$ cat config.mk
export PLATFORM = ihp-sg13g2
export DESIGN_NAME = ad1_sample_ctrl_flat
export DESIGN_NICKNAME = d
export VERILOG_FILES = /design/src/rtl/ad1_pkg.sv /design/src/rtl/ad1_sample_ctrl_if.sv /design/src/rtl/ad1_sample_ctrl_hit_holdoff.sv /design/src/rtl/ad1_sample_ctrl.sv /design/src/flat_wrapper.sv
export SDC_FILE = /design/constraint.sdc
export NUM_CORES = 1
export LEC_CHECK = 0
export ABC_CLOCK_PERIOD_IN_PS = 4300
export BUFFER_PORTS_ARGS = -buffer_cell sg13g2_buf_2
export CAP_MARGIN = 0
export CORE_MARGIN = 17
export CORE_UTILIZATION = 40
export DETAILED_ROUTE_END_ITERATION = 12
export GPL_TIMING_DRIVEN = 0
export HOLD_SLACK_MARGIN = 0.02
export PLACE_DENSITY_LB_ADDON = 0.1
export SYNTH_ARGS = -nofsm -noshare
export SYNTH_HDL_FRONTEND = slang
export SYNTH_SLANG_ARGS = --single-unit
$ cat constraint.sdc
create_clock -name i_clk -period 4.3 [get_ports i_clk]
set_input_delay 0 -clock i_clk [delete_from_list [all_inputs] [get_ports i_clk]]
set_output_delay 0 -clock i_clk [all_outputs]
set_load 0.1 [all_outputs]
$ cat src/rtl/ad1_pkg.sv
// Shared constants, state encoding and helpers for the Pmod AD1 sampling controller.
package ad1_pkg;

  localparam int ADC_BITS   = 12;
  localparam int FRAME_BITS = 16;
  localparam int LEAD_ZEROS = 4;

  localparam logic [1:0] ST_IDLE  = 2'd0;
  localparam logic [1:0] ST_FRAME = 2'd1;
  localparam logic [1:0] ST_QUIET = 2'd2;

  // The AD1 clocks out four zero bits ahead of the sample; anything else is a broken frame.
  function automatic logic lead_err(input logic [FRAME_BITS-1:0] w);
    return |w[FRAME_BITS-1 -: LEAD_ZEROS];
  endfunction

endpackage

$ cat src/rtl/ad1_sample_ctrl_if.sv
// Control, serial ADC pins and sample/hit outputs of the AD1 sampling controller.
interface ad1_sample_ctrl_if;
  import ad1_pkg::*;

  logic                en;
  logic                start;
  logic                sdata0;
  logic                sdata1;
  logic                sclk;
  logic                cs;
  logic [ADC_BITS-1:0] data0;
  logic [ADC_BITS-1:0] data1;
  logic                dvalid;
  logic                frame_err;
  logic                hit0;
  logic                hit1;
  logic                busy;

  modport master (
    output en, start, sdata0, sdata1,
    input  sclk, cs, data0, data1, dvalid, frame_err, hit0, hit1, busy
  );

  modport slave (
    input  en, start, sdata0, sdata1,
    output sclk, cs, data0, data1, dvalid, frame_err, hit0, hit1, busy
  );

endinterface

$ cat src/rtl/ad1_sample_ctrl_hit_holdoff.sv
// Per-channel drum hit detector: threshold compare with a retrigger holdoff counted in samples.
module hit_holdoff
  import ad1_pkg::*;
#(
  parameter int HIT_THRESH = 800,
  parameter int HOLDOFF    = 500
) (
  input  logic                i_clk,
  input  logic                i_rst,
  input  logic [ADC_BITS-1:0] i_sample,
  input  logic                i_valid,
  output logic                o_hit
);

  localparam int                  HW        = $clog2(HOLDOFF + 1);
  localparam logic [HW-1:0]       HOLD_LOAD = HW'(HOLDOFF);
  localparam logic [ADC_BITS-1:0] THRESH    = ADC_BITS'(HIT_THRESH);

  logic [HW-1:0] r_holdoff;
  logic          r_hit;
  logic          w_fire;

  assign w_fire = i_valid && (i_sample >= THRESH) && (r_holdoff == '0);

  always_ff @(posedge i_clk or posedge i_rst) begin
    if (i_rst) begin
      r_holdoff <= '0;
      r_hit     <= 1'b0;
    end else begin
      r_hit <= w_fire;
      if (w_fire)
        r_holdoff <= HOLD_LOAD;
      else if (i_valid && (r_holdoff != '0))
        r_holdoff <= r_holdoff - HW'(1);
    end
  end

  assign o_hit = r_hit;

endmodule

$ cat src/rtl/ad1_sample_ctrl.sv
// Pmod AD1 frame sequencer: periodic/explicit conversion requests, SCLK/CS generation,
// dual-line capture, and per-channel hit flags for the drum-pad front end.
//   state | meaning
//   IDLE  | CS high, waiting for a pending request
//   FRAME | CS low, 16 SCLK periods, data shifted on each SCLK rise
//   QUIET | CS high for QUIET_CYC clocks; DVALID in its first cycle
module ad1_sample_ctrl
  import ad1_pkg::*;
#(
  parameter int CLK_DIV       = 4,
  parameter int SAMPLE_PERIOD = 2000,
  parameter int QUIET_CYC     = 6,
  parameter int HIT_THRESH    = 800,
  parameter int HOLDOFF       = 500
) (
  input  logic               i_clk,
  input  logic               i_rst,
  ad1_sample_ctrl_if.slave   io_adc
);

  localparam int                PER_W      = $clog2(SAMPLE_PERIOD);
  localparam logic [PER_W-1:0]  PER_LAST   = PER_W'(SAMPLE_PERIOD - 1);
  localparam int                DIV_W      = $clog2(CLK_DIV + 1);
  localparam logic [DIV_W-1:0]  DIV_LOAD   = DIV_W'(CLK_DIV - 1);
  localparam int                QUIET_W    = $clog2(QUIET_CYC + 1);
  localparam logic [QUIET_W-1:0] QUIET_LOAD = QUIET_W'(QUIET_CYC - 1);
  localparam int                BIT_W      = $clog2(FRAME_BITS);
  localparam logic [BIT_W-1:0]  BIT_LAST   = BIT_W'(FRAME_BITS - 1);

  logic [1:0]            r_state;
  logic [1:0]            w_state_nxt;
  logic [PER_W-1:0]      r_per_cnt;
  logic                  r_pending;
  logic [DIV_W-1:0]      r_div_cnt;
  logic [BIT_W-1:0]      r_bit_cnt;
  logic [QUIET_W-1:0]    r_quiet_cnt;
  logic [FRAME_BITS-2:0] r_shift0;
  logic [FRAME_BITS-2:0] r_shift1;
  logic                  r_sclk;
  logic                  r_cs;
  logic [ADC_BITS-1:0]   r_data0;
  logic [ADC_BITS-1:0]   r_data1;
  logic                  r_dvalid;
  logic                  r_frame_err;
  logic                  r_busy;

  logic                  w_wrap;
  logic                  w_launch;
  logic                  w_quiet_done;
  logic                  w_rise;
  logic                  w_last;
  logic [FRAME_BITS-1:0] w_word0;
  logic [FRAME_BITS-1:0] w_word1;

  assign w_wrap       = io_adc.en && (r_per_cnt == PER_LAST);
  assign w_quiet_done = (r_state == ST_QUIET) && (r_quiet_cnt == '0);
  assign w_launch     = r_pending && ((r_state == ST_IDLE) || w_quiet_done);
  assign w_rise       = (r_state == ST_FRAME) && (r_div_cnt == '0) && !r_sclk;
  assign w_last       = w_rise && (r_bit_cnt == BIT_LAST);
  assign w_word0      = {r_shift0, io_adc.sdata0};
  assign w_word1      = {r_shift1, io_adc.sdata1};

  always_comb begin
    w_state_nxt = r_state;
    case (r_state)
      ST_IDLE:  if (r_pending) w_state_nxt = ST_FRAME;
      ST_FRAME: if (w_last) w_state_nxt = ST_QUIET;
      ST_QUIET: if (w_quiet_done) w_state_nxt = r_pending ? ST_FRAME : ST_IDLE;
      default:  w_state_nxt = ST_IDLE;
    endcase
  end

  always_ff @(posedge i_clk or posedge i_rst) begin
    if (i_rst) begin
      r_state     <= ST_IDLE;
      r_per_cnt   <= '0;
      r_pending   <= 1'b0;
      r_div_cnt   <= '0;
      r_bit_cnt   <= '0;
      r_quiet_cnt <= '0;
      r_shift0    <= '0;
      r_shift1    <= '0;
      r_sclk      <= 1'b1;
      r_cs        <= 1'b1;
      r_data0     <= '0;
      r_data1     <= '0;
      r_dvalid    <= 1'b0;
      r_frame_err <= 1'b0;
      r_busy      <= 1'b0;
    end else begin
      r_state     <= w_state_nxt;
      r_busy      <= (w_state_nxt != ST_IDLE);
      r_dvalid    <= w_last;
      r_frame_err <= w_last && (lead_err(w_word0) || lead_err(w_word1));

      if (!io_adc.en)
        r_per_cnt <= '0;
      else if (w_wrap)
        r_per_cnt <= '0;
      else
        r_per_cnt <= r_per_cnt + PER_W'(1);

      // A request landing on the launch cycle is a new request, so set wins over clear.
      if (w_wrap || io_adc.start)
        r_pending <= 1'b1;
      else if (w_launch)
        r_pending <= 1'b0;

      if (w_launch) begin
        r_cs      <= 1'b0;
        r_sclk    <= 1'b1;
        r_div_cnt <= DIV_LOAD;
        r_bit_cnt <= '0;
      end else if (r_state == ST_FRAME) begin
        if (r_div_cnt == '0) begin
          r_div_cnt <= DIV_LOAD;
          r_sclk    <= ~r_sclk;
          if (w_rise) begin
            r_shift0  <= w_word0[FRAME_BITS-2:0];
            r_shift1  <= w_word1[FRAME_BITS-2:0];
            r_bit_cnt <= r_bit_cnt + BIT_W'(1);
          end
          if (w_last) begin
            r_cs        <= 1'b1;
            r_quiet_cnt <= QUIET_LOAD;
            r_data0     <= w_word0[ADC_BITS-1:0];
            r_data1     <= w_word1[ADC_BITS-1:0];
          end
        end else begin
          r_div_cnt <= r_div_cnt - DIV_W'(1);
        end
      end else if ((r_state == ST_QUIET) && (r_quiet_cnt != '0)) begin
        r_quiet_cnt <= r_quiet_cnt - QUIET_W'(1);
      end
    end
  end

  hit_holdoff #(.HIT_THRESH(HIT_THRESH), .HOLDOFF(HOLDOFF)) u_hit0 (
    .i_clk    (i_clk),
    .i_rst    (i_rst),
    .i_sample (w_word0[ADC_BITS-1:0]),
    .i_valid  (w_last),
    .o_hit    (io_adc.hit0)
  );

  hit_holdoff #(.HIT_THRESH(HIT_THRESH), .HOLDOFF(HOLDOFF)) u_hit1 (
    .i_clk    (i_clk),
    .i_rst    (i_rst),
    .i_sample (w_word1[ADC_BITS-1:0]),
    .i_valid  (w_last),
    .o_hit    (io_adc.hit1)
  );

  assign io_adc.sclk      = r_sclk;
  assign io_adc.cs        = r_cs;
  assign io_adc.data0     = r_data0;
  assign io_adc.data1     = r_data1;
  assign io_adc.dvalid    = r_dvalid;
  assign io_adc.frame_err = r_frame_err;
  assign io_adc.busy      = r_busy;

endmodule

$ cat src/flat_wrapper.sv
// flat-port wrapper written by rule: the top's interface ports become plain ports
module ad1_sample_ctrl_flat import ad1_pkg::*;
#(
  parameter int CLK_DIV       = 4,
  parameter int SAMPLE_PERIOD = 2000,
  parameter int QUIET_CYC     = 6,
  parameter int HIT_THRESH    = 800,
  parameter int HOLDOFF       = 500
)
  (i_clk, i_rst, io_adc_en, io_adc_start, io_adc_sdata0, io_adc_sdata1, io_adc_sclk, io_adc_cs, io_adc_data0, io_adc_data1, io_adc_dvalid, io_adc_frame_err, io_adc_hit0, io_adc_hit1, io_adc_busy);
  ad1_sample_ctrl_if io_adc_i ();
  input  logic i_clk;
  input  logic i_rst;
  input wire logic [$bits(io_adc_i.en)-1:0] io_adc_en;
  input wire logic [$bits(io_adc_i.start)-1:0] io_adc_start;
  input wire logic [$bits(io_adc_i.sdata0)-1:0] io_adc_sdata0;
  input wire logic [$bits(io_adc_i.sdata1)-1:0] io_adc_sdata1;
  output wire logic [$bits(io_adc_i.sclk)-1:0] io_adc_sclk;
  output wire logic [$bits(io_adc_i.cs)-1:0] io_adc_cs;
  output wire logic [$bits(io_adc_i.data0)-1:0] io_adc_data0;
  output wire logic [$bits(io_adc_i.data1)-1:0] io_adc_data1;
  output wire logic [$bits(io_adc_i.dvalid)-1:0] io_adc_dvalid;
  output wire logic [$bits(io_adc_i.frame_err)-1:0] io_adc_frame_err;
  output wire logic [$bits(io_adc_i.hit0)-1:0] io_adc_hit0;
  output wire logic [$bits(io_adc_i.hit1)-1:0] io_adc_hit1;
  output wire logic [$bits(io_adc_i.busy)-1:0] io_adc_busy;
  assign io_adc_i.en = io_adc_en;
  assign io_adc_i.start = io_adc_start;
  assign io_adc_i.sdata0 = io_adc_sdata0;
  assign io_adc_i.sdata1 = io_adc_sdata1;
  assign io_adc_sclk = io_adc_i.sclk;
  assign io_adc_cs = io_adc_i.cs;
  assign io_adc_data0 = io_adc_i.data0;
  assign io_adc_data1 = io_adc_i.data1;
  assign io_adc_dvalid = io_adc_i.dvalid;
  assign io_adc_frame_err = io_adc_i.frame_err;
  assign io_adc_hit0 = io_adc_i.hit0;
  assign io_adc_hit1 = io_adc_i.hit1;
  assign io_adc_busy = io_adc_i.busy;
  ad1_sample_ctrl #(.CLK_DIV(CLK_DIV), .SAMPLE_PERIOD(SAMPLE_PERIOD), .QUIET_CYC(QUIET_CYC), .HIT_THRESH(HIT_THRESH), .HOLDOFF(HOLDOFF)) u_core (.i_clk(i_clk), .i_rst(i_rst), .io_adc(io_adc_i));
endmodule
==> results of run 1 <==
## worst register-to-register path, delay by kind of cell, from the launching register on
kind,cells,stage delay (ns)
flip-flops,1,0.19
buffers and inverters,7,0.78
AO/OA/AOI/OAI,2,0.22
AND/OR/NAND/NOR,2,0.31
## per-layer routing
metal,GRT usage,vias to the layer above,part of all wire,wire (um)
Metal1,-,1472,-,-
Metal2,0.137,1266,0.54,6320
Metal3,0.0897,22,0.45,5310
Metal4,0,0,0.014,160
Metal5,0,-,0,0
## state kept, by name (all words and copies together) (netlist names), 2 cells and up
name and cells:
u_core.io_adc.data0 12, u_core.r_per_cnt 11, u_core.r_div_cnt 3, u_core.r_shift1 15
u_core.r_shift0 15, u_core.r_state 2, u_core.r_quiet_cnt 3, u_core.u_hit1.r_holdoff 9
u_core.r_bit_cnt 4, u_core.u_hit0.r_holdoff 9, u_core.io_adc.data1 12
## cells by family (layout without fill, tap and decap cells)
group,after synthesis,in the layout,share of synthesized area
mux,59,59,0.136
flops,103,103,0.640
simple gates,105,105,0.125
buf+inv,19,112,0.0205
xor+xnor,18,18,0.0331
compound gates,37,37,0.0453
## cell type report
class	count	area (um2)	share of cell area
plain buffers	10	107	0.0115
clock buffers	17	749	0.0808
clock inverters	9	49.0	0.00528
inverters	9	54.4	0.00587
multi-input cells	219	2680	0.288
flip-flops and latches	103	5050	0.544
repair buffers	67	597	0.0643
## worst max-delay path by stage
| stage | from | to | slack (ns) | cells after the start |
|---|---|---|---|---|
| 4_1_cts | u_core.r_state[0]$_DFF_PP0_ | u_core.r_quiet_cnt[1]$_DFFE_PP0P_ | 2.68 | 11 |
| 3_5_place_dp | u_core.r_state[0]$_DFF_PP0_ | u_core.r_quiet_cnt[1]$_DFFE_PP0P_ | 2.70 | 11 |
| 5_1_grt | u_core.r_state[0]$_DFF_PP0_ | u_core.r_quiet_cnt[1]$_DFFE_PP0P_ | 2.54 | 11 |
| 3_3_place_gp | i_rst | u_core.u_hit0.o_hit$_DFF_PP0_ | 1.56 | 2 |
| 6_report | u_core.r_state[0]$_DFF_PP0_ | u_core.r_quiet_cnt[1]$_DFFE_PP0P_ | 2.70 | 11 |
| 2_1_floorplan | i_rst | u_core.io_adc.busy$_DFF_PP0_ | 2.32 | 1 |
## power groups by stage
stage	Sequential [mW]	Combinational (mW)	Clock (mW)
floorplan	1.60	0.234	0
global placement	1.58	0.332	0
detailed placement	1.58	0.343	0
CTS	1.57	0.347	0.860
global route	1.58	0.375	0.893
finish	1.56	0.343	0.844
## cell usage in the layout, fill, tap and decap left out, types with 7 or more instances in the layout
| cell type | n |
|---|---|
| dfrbpq_1 | 103 |
| nor2_1 | 21 |
| xnor2_1 | 9 |
| buf_2 | 38 |
| buf_1 | 31 |
| xor2_1 | 9 |
| mux2_1 | 59 |
| a21oi_1 | 9 |
| buf_16 | 16 |
| nor4_1 | 8 |
| nor3_1 | 14 |
| nand2b_1 | 7 |
| o21ai_1 | 22 |
| nand2_1 | 14 |
| inv_1 | 17 |
| nand3_1 | 8 |
## what timing repair did
action                     CTS  global route
hold endpoints to repair    16             0
hold buffers                 5             0
setup buffers                0             0
setup endpoints to repair    0             0
==> results.sh, run 1 <==
export IMPL_max_freq_mhz=625
export IMPL_synth_fp_nets=347
export IMPL_rsz0062_at_grt="false"
export IMPL_grt_overflow_total=0
export IMPL_chipWidth_um=174
export IMPL_num_rows=36
export IMPL_synth_common_cells="dfrbpq_1, mux2_1, o21ai_1, nor2_1"
export IMPL_grt_antenna_before_repair=0
export IMPL_hold_class="in -> async"
export IMPL_cts_tree="built"
export IMPL_ir_drop_mv=7.43
export IMPL_pwr_share_comb=0.125
export IMPL_setup_tns_final_ns=0
export IMPL_design_power_total_mw=2.75
export IMPL_portBuffers=36
export IMPL_area_growth_pct=17.7
export IMPL_startpoint_type="flip-flop"
export IMPL_synth_most_common_cell="dfrbpq_1"
export IMPL_numCtsBuffers=17
export IMPL_max_cap_violations=0
export IMPL_ant_nets=0
export IMPL_syn_area_mm2=0.00788
export IMPL_cts_max_level=4
export IMPL_required_ns=4.48
export IMPL_finalWorstPathRequiredPeriod_ns=1.60
export IMPL_vias=2760
export IMPL_syn_area_per_cell_um2=23.1
export IMPL_route_detailed_drc=0
export IMPL_p_seq_frac=0.569
export IMPL_start_util=0.415
export IMPL_worstReg2RegEnd="u_core.r_quiet_cnt[1]$_DFFE_PP0P_"
export IMPL_setup_ws_ns=2.70
export IMPL_r2r_slack_ns=2.70
export IMPL_hold_worst_slack_ns=0.124
export IMPL_p_int_mw=2.21
export IMPL_crit_slowest_cell="buf_1"
export IMPL_routed_wl_um=11800
export IMPL_fin_util=0.488
export IMPL_grt_start_max_net_pins=17
export IMPL_synth_seq_cells=103
export IMPL_clkTransAtPathRegs_ns=0.03
export IMPL_core_area_mm2=0.0190
export IMPL_switchingPower_mw=0.541
export IMPL_grt_pass1_vias=2955
export IMPL_cts_repair_resized=0
export IMPL_ctsRootBufferMaster="buf_8"
export IMPL_clk_latency_ns=0.29
export IMPL_worst_r2r_cell_count=11
export IMPL_io_pins=37
export IMPL_finalMaxSlewViolations=0
export IMPL_critPathCaptureType="flip-flop"
export IMPL_place_inst=403
export IMPL_hpwl_um=8450
export IMPL_drt_iter0_drc=129
export IMPL_final_hold_viol_count=0
export IMPL_synth_top_flop_cell="dfrbpq_1"
export IMPL_worst_pin_slew_ns=0.323
export IMPL_cp_max_fo=8
export IMPL_clock_sinks=103
export IMPL_n_antenna_cell=0
export IMPL_synth_area_leader_cell="dfrbpq_1"
export IMPL_wl_per_cell_um=27.2
export IMPL_crit_buf_inv=7
export IMPL_setup_viol=0
export IMPL_status="complete, but fails checks"
export IMPL_final_cells=434
export IMPL_place_gp_congestion=0.451
export IMPL_taps=0
export IMPL_leakage_nw=674
export IMPL_syn_inst=341
export IMPL_cpPeakStageDelay_ns=0.25
export IMPL_synth_top_cell_area_share=0.640
export IMPL_cp_cell_sequence="buf_8 > buf_1 > nor2b_2 > nand4_1 > buf_4 > inv_4 > buf_2 > buf_1 > o21ai_1 > a22oi_1 > inv_1"
export IMPL_fill_cells=1041
export IMPL_violations="fanout limit"
export IMPL_relSlewSlack=0.871
export IMPL_worstSetupPathType="reg -> reg"
export IMPL_synth_distinct_cells=32
export IMPL_grt_util_all_layers=0.0553
export IMPL_power_density_mw_per_mm2=296
export IMPL_arrival_ns=1.78
export IMPL_fin_crit_sh=0.372
export IMPL_drive_gt1_frac=0.143
export IMPL_clockBufferDepth=2
export IMPL_yosys_warnings=1
export IMPL_placed_cell_area_mm2=0.00840
export IMPL_pwr_share_clk=0.307
export IMPL_fin_nets=433
export IMPL_fp_dieH_um=174
export IMPL_path_delay_family="buffers and inverters"
export IMPL_place_ws_ns=2.70
export IMPL_vias_per_cell=6.36
export IMPL_cp_common_cell="buf_1"
export IMPL_r2r_start="u_core.r_state[0]$_DFF_PP0_"
export IMPL_skew_ns=0.00577
export IMPL_grt_pass1_wl_um=19300
export IMPL_fin_area_mm2=0.00928
export IMPL_drtPass1Iterations=4
export IMPL_drv_fanout=1
export IMPL_synth_seq_area_share=0.640
export IMPL_yosys_top_cells_area="dfrbpq_1, mux2_1, o21ai_1, nor2_1, xnor2_1"
export IMPL_dieArea_mm2=0.0304
export IMPL_switching_share=0.197
(Power assumes the default switching activity.)
==> inputs of run 2 (changes only) <==
--- a/config.mk
+++ b/config.mk
@@ -5,7 +5,7 @@
 export SDC_FILE = /design/constraint.sdc
 export NUM_CORES = 1
 export LEC_CHECK = 0
-export ABC_CLOCK_PERIOD_IN_PS = 4300
+export ABC_CLOCK_PERIOD_IN_PS = 1540
 export BUFFER_PORTS_ARGS = -buffer_cell sg13g2_buf_2
 export CAP_MARGIN = 0
 export CORE_MARGIN = 17
==> constraint.sdc (replaced) <==
create_clock -name i_clk -period 1.54 [get_ports i_clk]
set_input_delay 0 -clock i_clk [delete_from_list [all_inputs] [get_ports i_clk]]
set_output_delay 0 -clock i_clk [all_outputs]
set_load 0.1 [all_outputs]
==> results.sh, run 2 (synthesized netlist as in run 1, its figures left out) <==
export IMPL_dieArea_mm2=0.0304
export IMPL_seqCellArea_mm2=0.00505
export IMPL_final_cells=435
export IMPL_leakage_nw=671
export IMPL_max_cap_violations=0
export IMPL_grt_util_all_layers=0.0561
export IMPL_startpoint_type="flip-flop"
export IMPL_hold_class="in -> async"
export IMPL_portBuffers=36
export IMPL_cp_max_fo=8
export IMPL_wl_per_cell_um=27.2
export IMPL_grt_antenna_before_repair=0
export IMPL_drv_fanout=1
export IMPL_num_rows=36
export IMPL_clkTransAtPathRegs_ns=0.03
export IMPL_finalWorstPathRequiredPeriod_ns=1.41
export IMPL_finalMaxSlewViolations=0
export IMPL_fin_area_mm2=0.00932
export IMPL_drt_iter0_drc=123
export IMPL_grt_pass1_vias=3007
export IMPL_cts_tree="built"
export IMPL_r2r_start="u_core.r_state[0]$_DFF_PP0_"
export IMPL_setup_viol=0
export IMPL_cts_max_level=4
export IMPL_fin_crit_sh=0.915
export IMPL_area_growth_pct=18.2
export IMPL_max_freq_mhz=710
export IMPL_place_gp_congestion=0.447
export IMPL_route_detailed_drc=0
export IMPL_worstSetupPathType="reg -> reg"
export IMPL_numCtsBuffers=17
export IMPL_fin_nets=434
export IMPL_place_ws_ns=-0.0692
export IMPL_placed_cell_area_mm2=0.00839
export IMPL_ctsRootBufferMaster="buf_8"
export IMPL_clock_sinks=103
export IMPL_grt_pass1_wl_um=19500
export IMPL_grt_start_max_net_pins=17
export IMPL_grt_overflow_total=0
export IMPL_vias=2692
export IMPL_layout_common_cells="dfrbpq_1, mux2_1, buf_2"
export IMPL_vias_per_cell=6.19
export IMPL_clk_latency_ns=0.30
export IMPL_routed_wl_um=11800
export IMPL_violations="fanout limit"
export IMPL_design_power_total_mw=7.69
export IMPL_core_area_mm2=0.0190
export IMPL_arrival_ns=1.59
export IMPL_io_pins=37
export IMPL_critPathLaunch="u_core.r_state[0]$_DFF_PP0_"
export IMPL_start_util=0.415
export IMPL_hold_worst_slack_ns=0.136
export IMPL_status="complete, but fails checks"
export IMPL_skew_ns=0.00965
export IMPL_fill_cells=1048
export IMPL_fp_dieH_um=174
export IMPL_drive_gt1_frac=0.163
export IMPL_ir_drop_mv=6.11
export IMPL_required_ns=1.72
export IMPL_final_hold_viol_count=0
export IMPL_layout_commonest_cell="dfrbpq_1"
export IMPL_drtPass1Iterations=4
export IMPL_setup_tns_final_ns=0
export IMPL_clockBufferDepth=2
export IMPL_critPathCaptureType="flip-flop"
export IMPL_chipWidth_um=174
export IMPL_place_inst=402
export IMPL_power_density_mw_per_mm2=825
export IMPL_hpwl_um=8540
export IMPL_ant_nets=0
export IMPL_worst_pin_slew_ns=0.300
export IMPL_taps=0
export IMPL_setup_ws_ns=0.132
export IMPL_multi_input_area_mm2=0.00268
export IMPL_n_antenna_cell=0
export IMPL_top_regs="u_core.r_shift0 (15), u_core.r_shift1 (15)"
export IMPL_relSlewSlack=0.880
export IMPL_fin_util=0.490
==> run 2: cell count changes in the layout (fill, tap and decap cells not counted) <==
| cell | change |
|---|---|
| inv_1 | -1 |
| buf_2 | +5 |
| nor3_1 | -1 |
| nor3_2 | +1 |
| buf_1 | -6 |
| inv_2 | +1 |
| buf_4 | +2 |
==> run 2: where the power goes <==
group,internal [mW],switching [mW]
Combinational,0.439,0.520
Clock,1.57,0.789
Sequential,4.16,0.204
Total,6.17,1.51
==> run 2: worst max-delay path, cell delays in order (launching register included) <==
cell and delay (ns):
dfrbpq_1 0.19, buf_8 0.07, buf_2 0.11, nor2b_2 0.15, buf_1 0.10, nand3_1 0.08, buf_1 0.12, buf_1 0.11
buf_1 0.19, mux2_1 0.18
==> run 2: layer usage <==
layer | wire length, um | GRT usage | up-vias
Metal4 | 75 | 0 | 0
Metal5 | 0 | 0 | -
Metal2 | 6570 | 0.143 | 1212
Metal1 | - | - | 1470
Metal3 | 5180 | 0.0882 | 10
==> run 2: worst paths after layout <==
path                                                           to  slack, ns  depth (start not counted)
max                                u_core.r_shift0[9]$_DFFE_PP0P_       0.13                          9
min                        u_core.u_hit1.r_holdoff[8]$_DFFE_PP0P_       0.14                          3
max reg2reg                        u_core.r_shift0[9]$_DFFE_PP0P_       0.13                          9
min reg2reg                u_core.u_hit1.r_holdoff[2]$_DFFE_PP0P_       0.29                          1
max in group asynchronous          u_core.r_shift1[9]$_DFFE_PP0P_       0.75                          6
min in group i_clk                  u_core.r_per_cnt[1]$_DFF_PP0_       0.28                          3
==> run 2: cell type report <==
class / instances / area share
Buffer: 10 / 0.0115
Multi-Input combinational cell: 219 / 0.288
Timing Repair Buffer: 68 / 0.0674
Inverter: 9 / 0.00604
Clock buffer: 17 / 0.0804
Sequential cell: 103 / 0.541
Clock inverter: 9 / 0.00526
==> run 2: timing repair <==
item                                    4_1_cts  5_1_grt
endpoints found under the setup margin       14       17
hold endpoints to repair                     16        0
setup buffers                                 0        2
gates resized for setup                       4        6
gates cloned                                  0        0
hold buffers                                  5        0
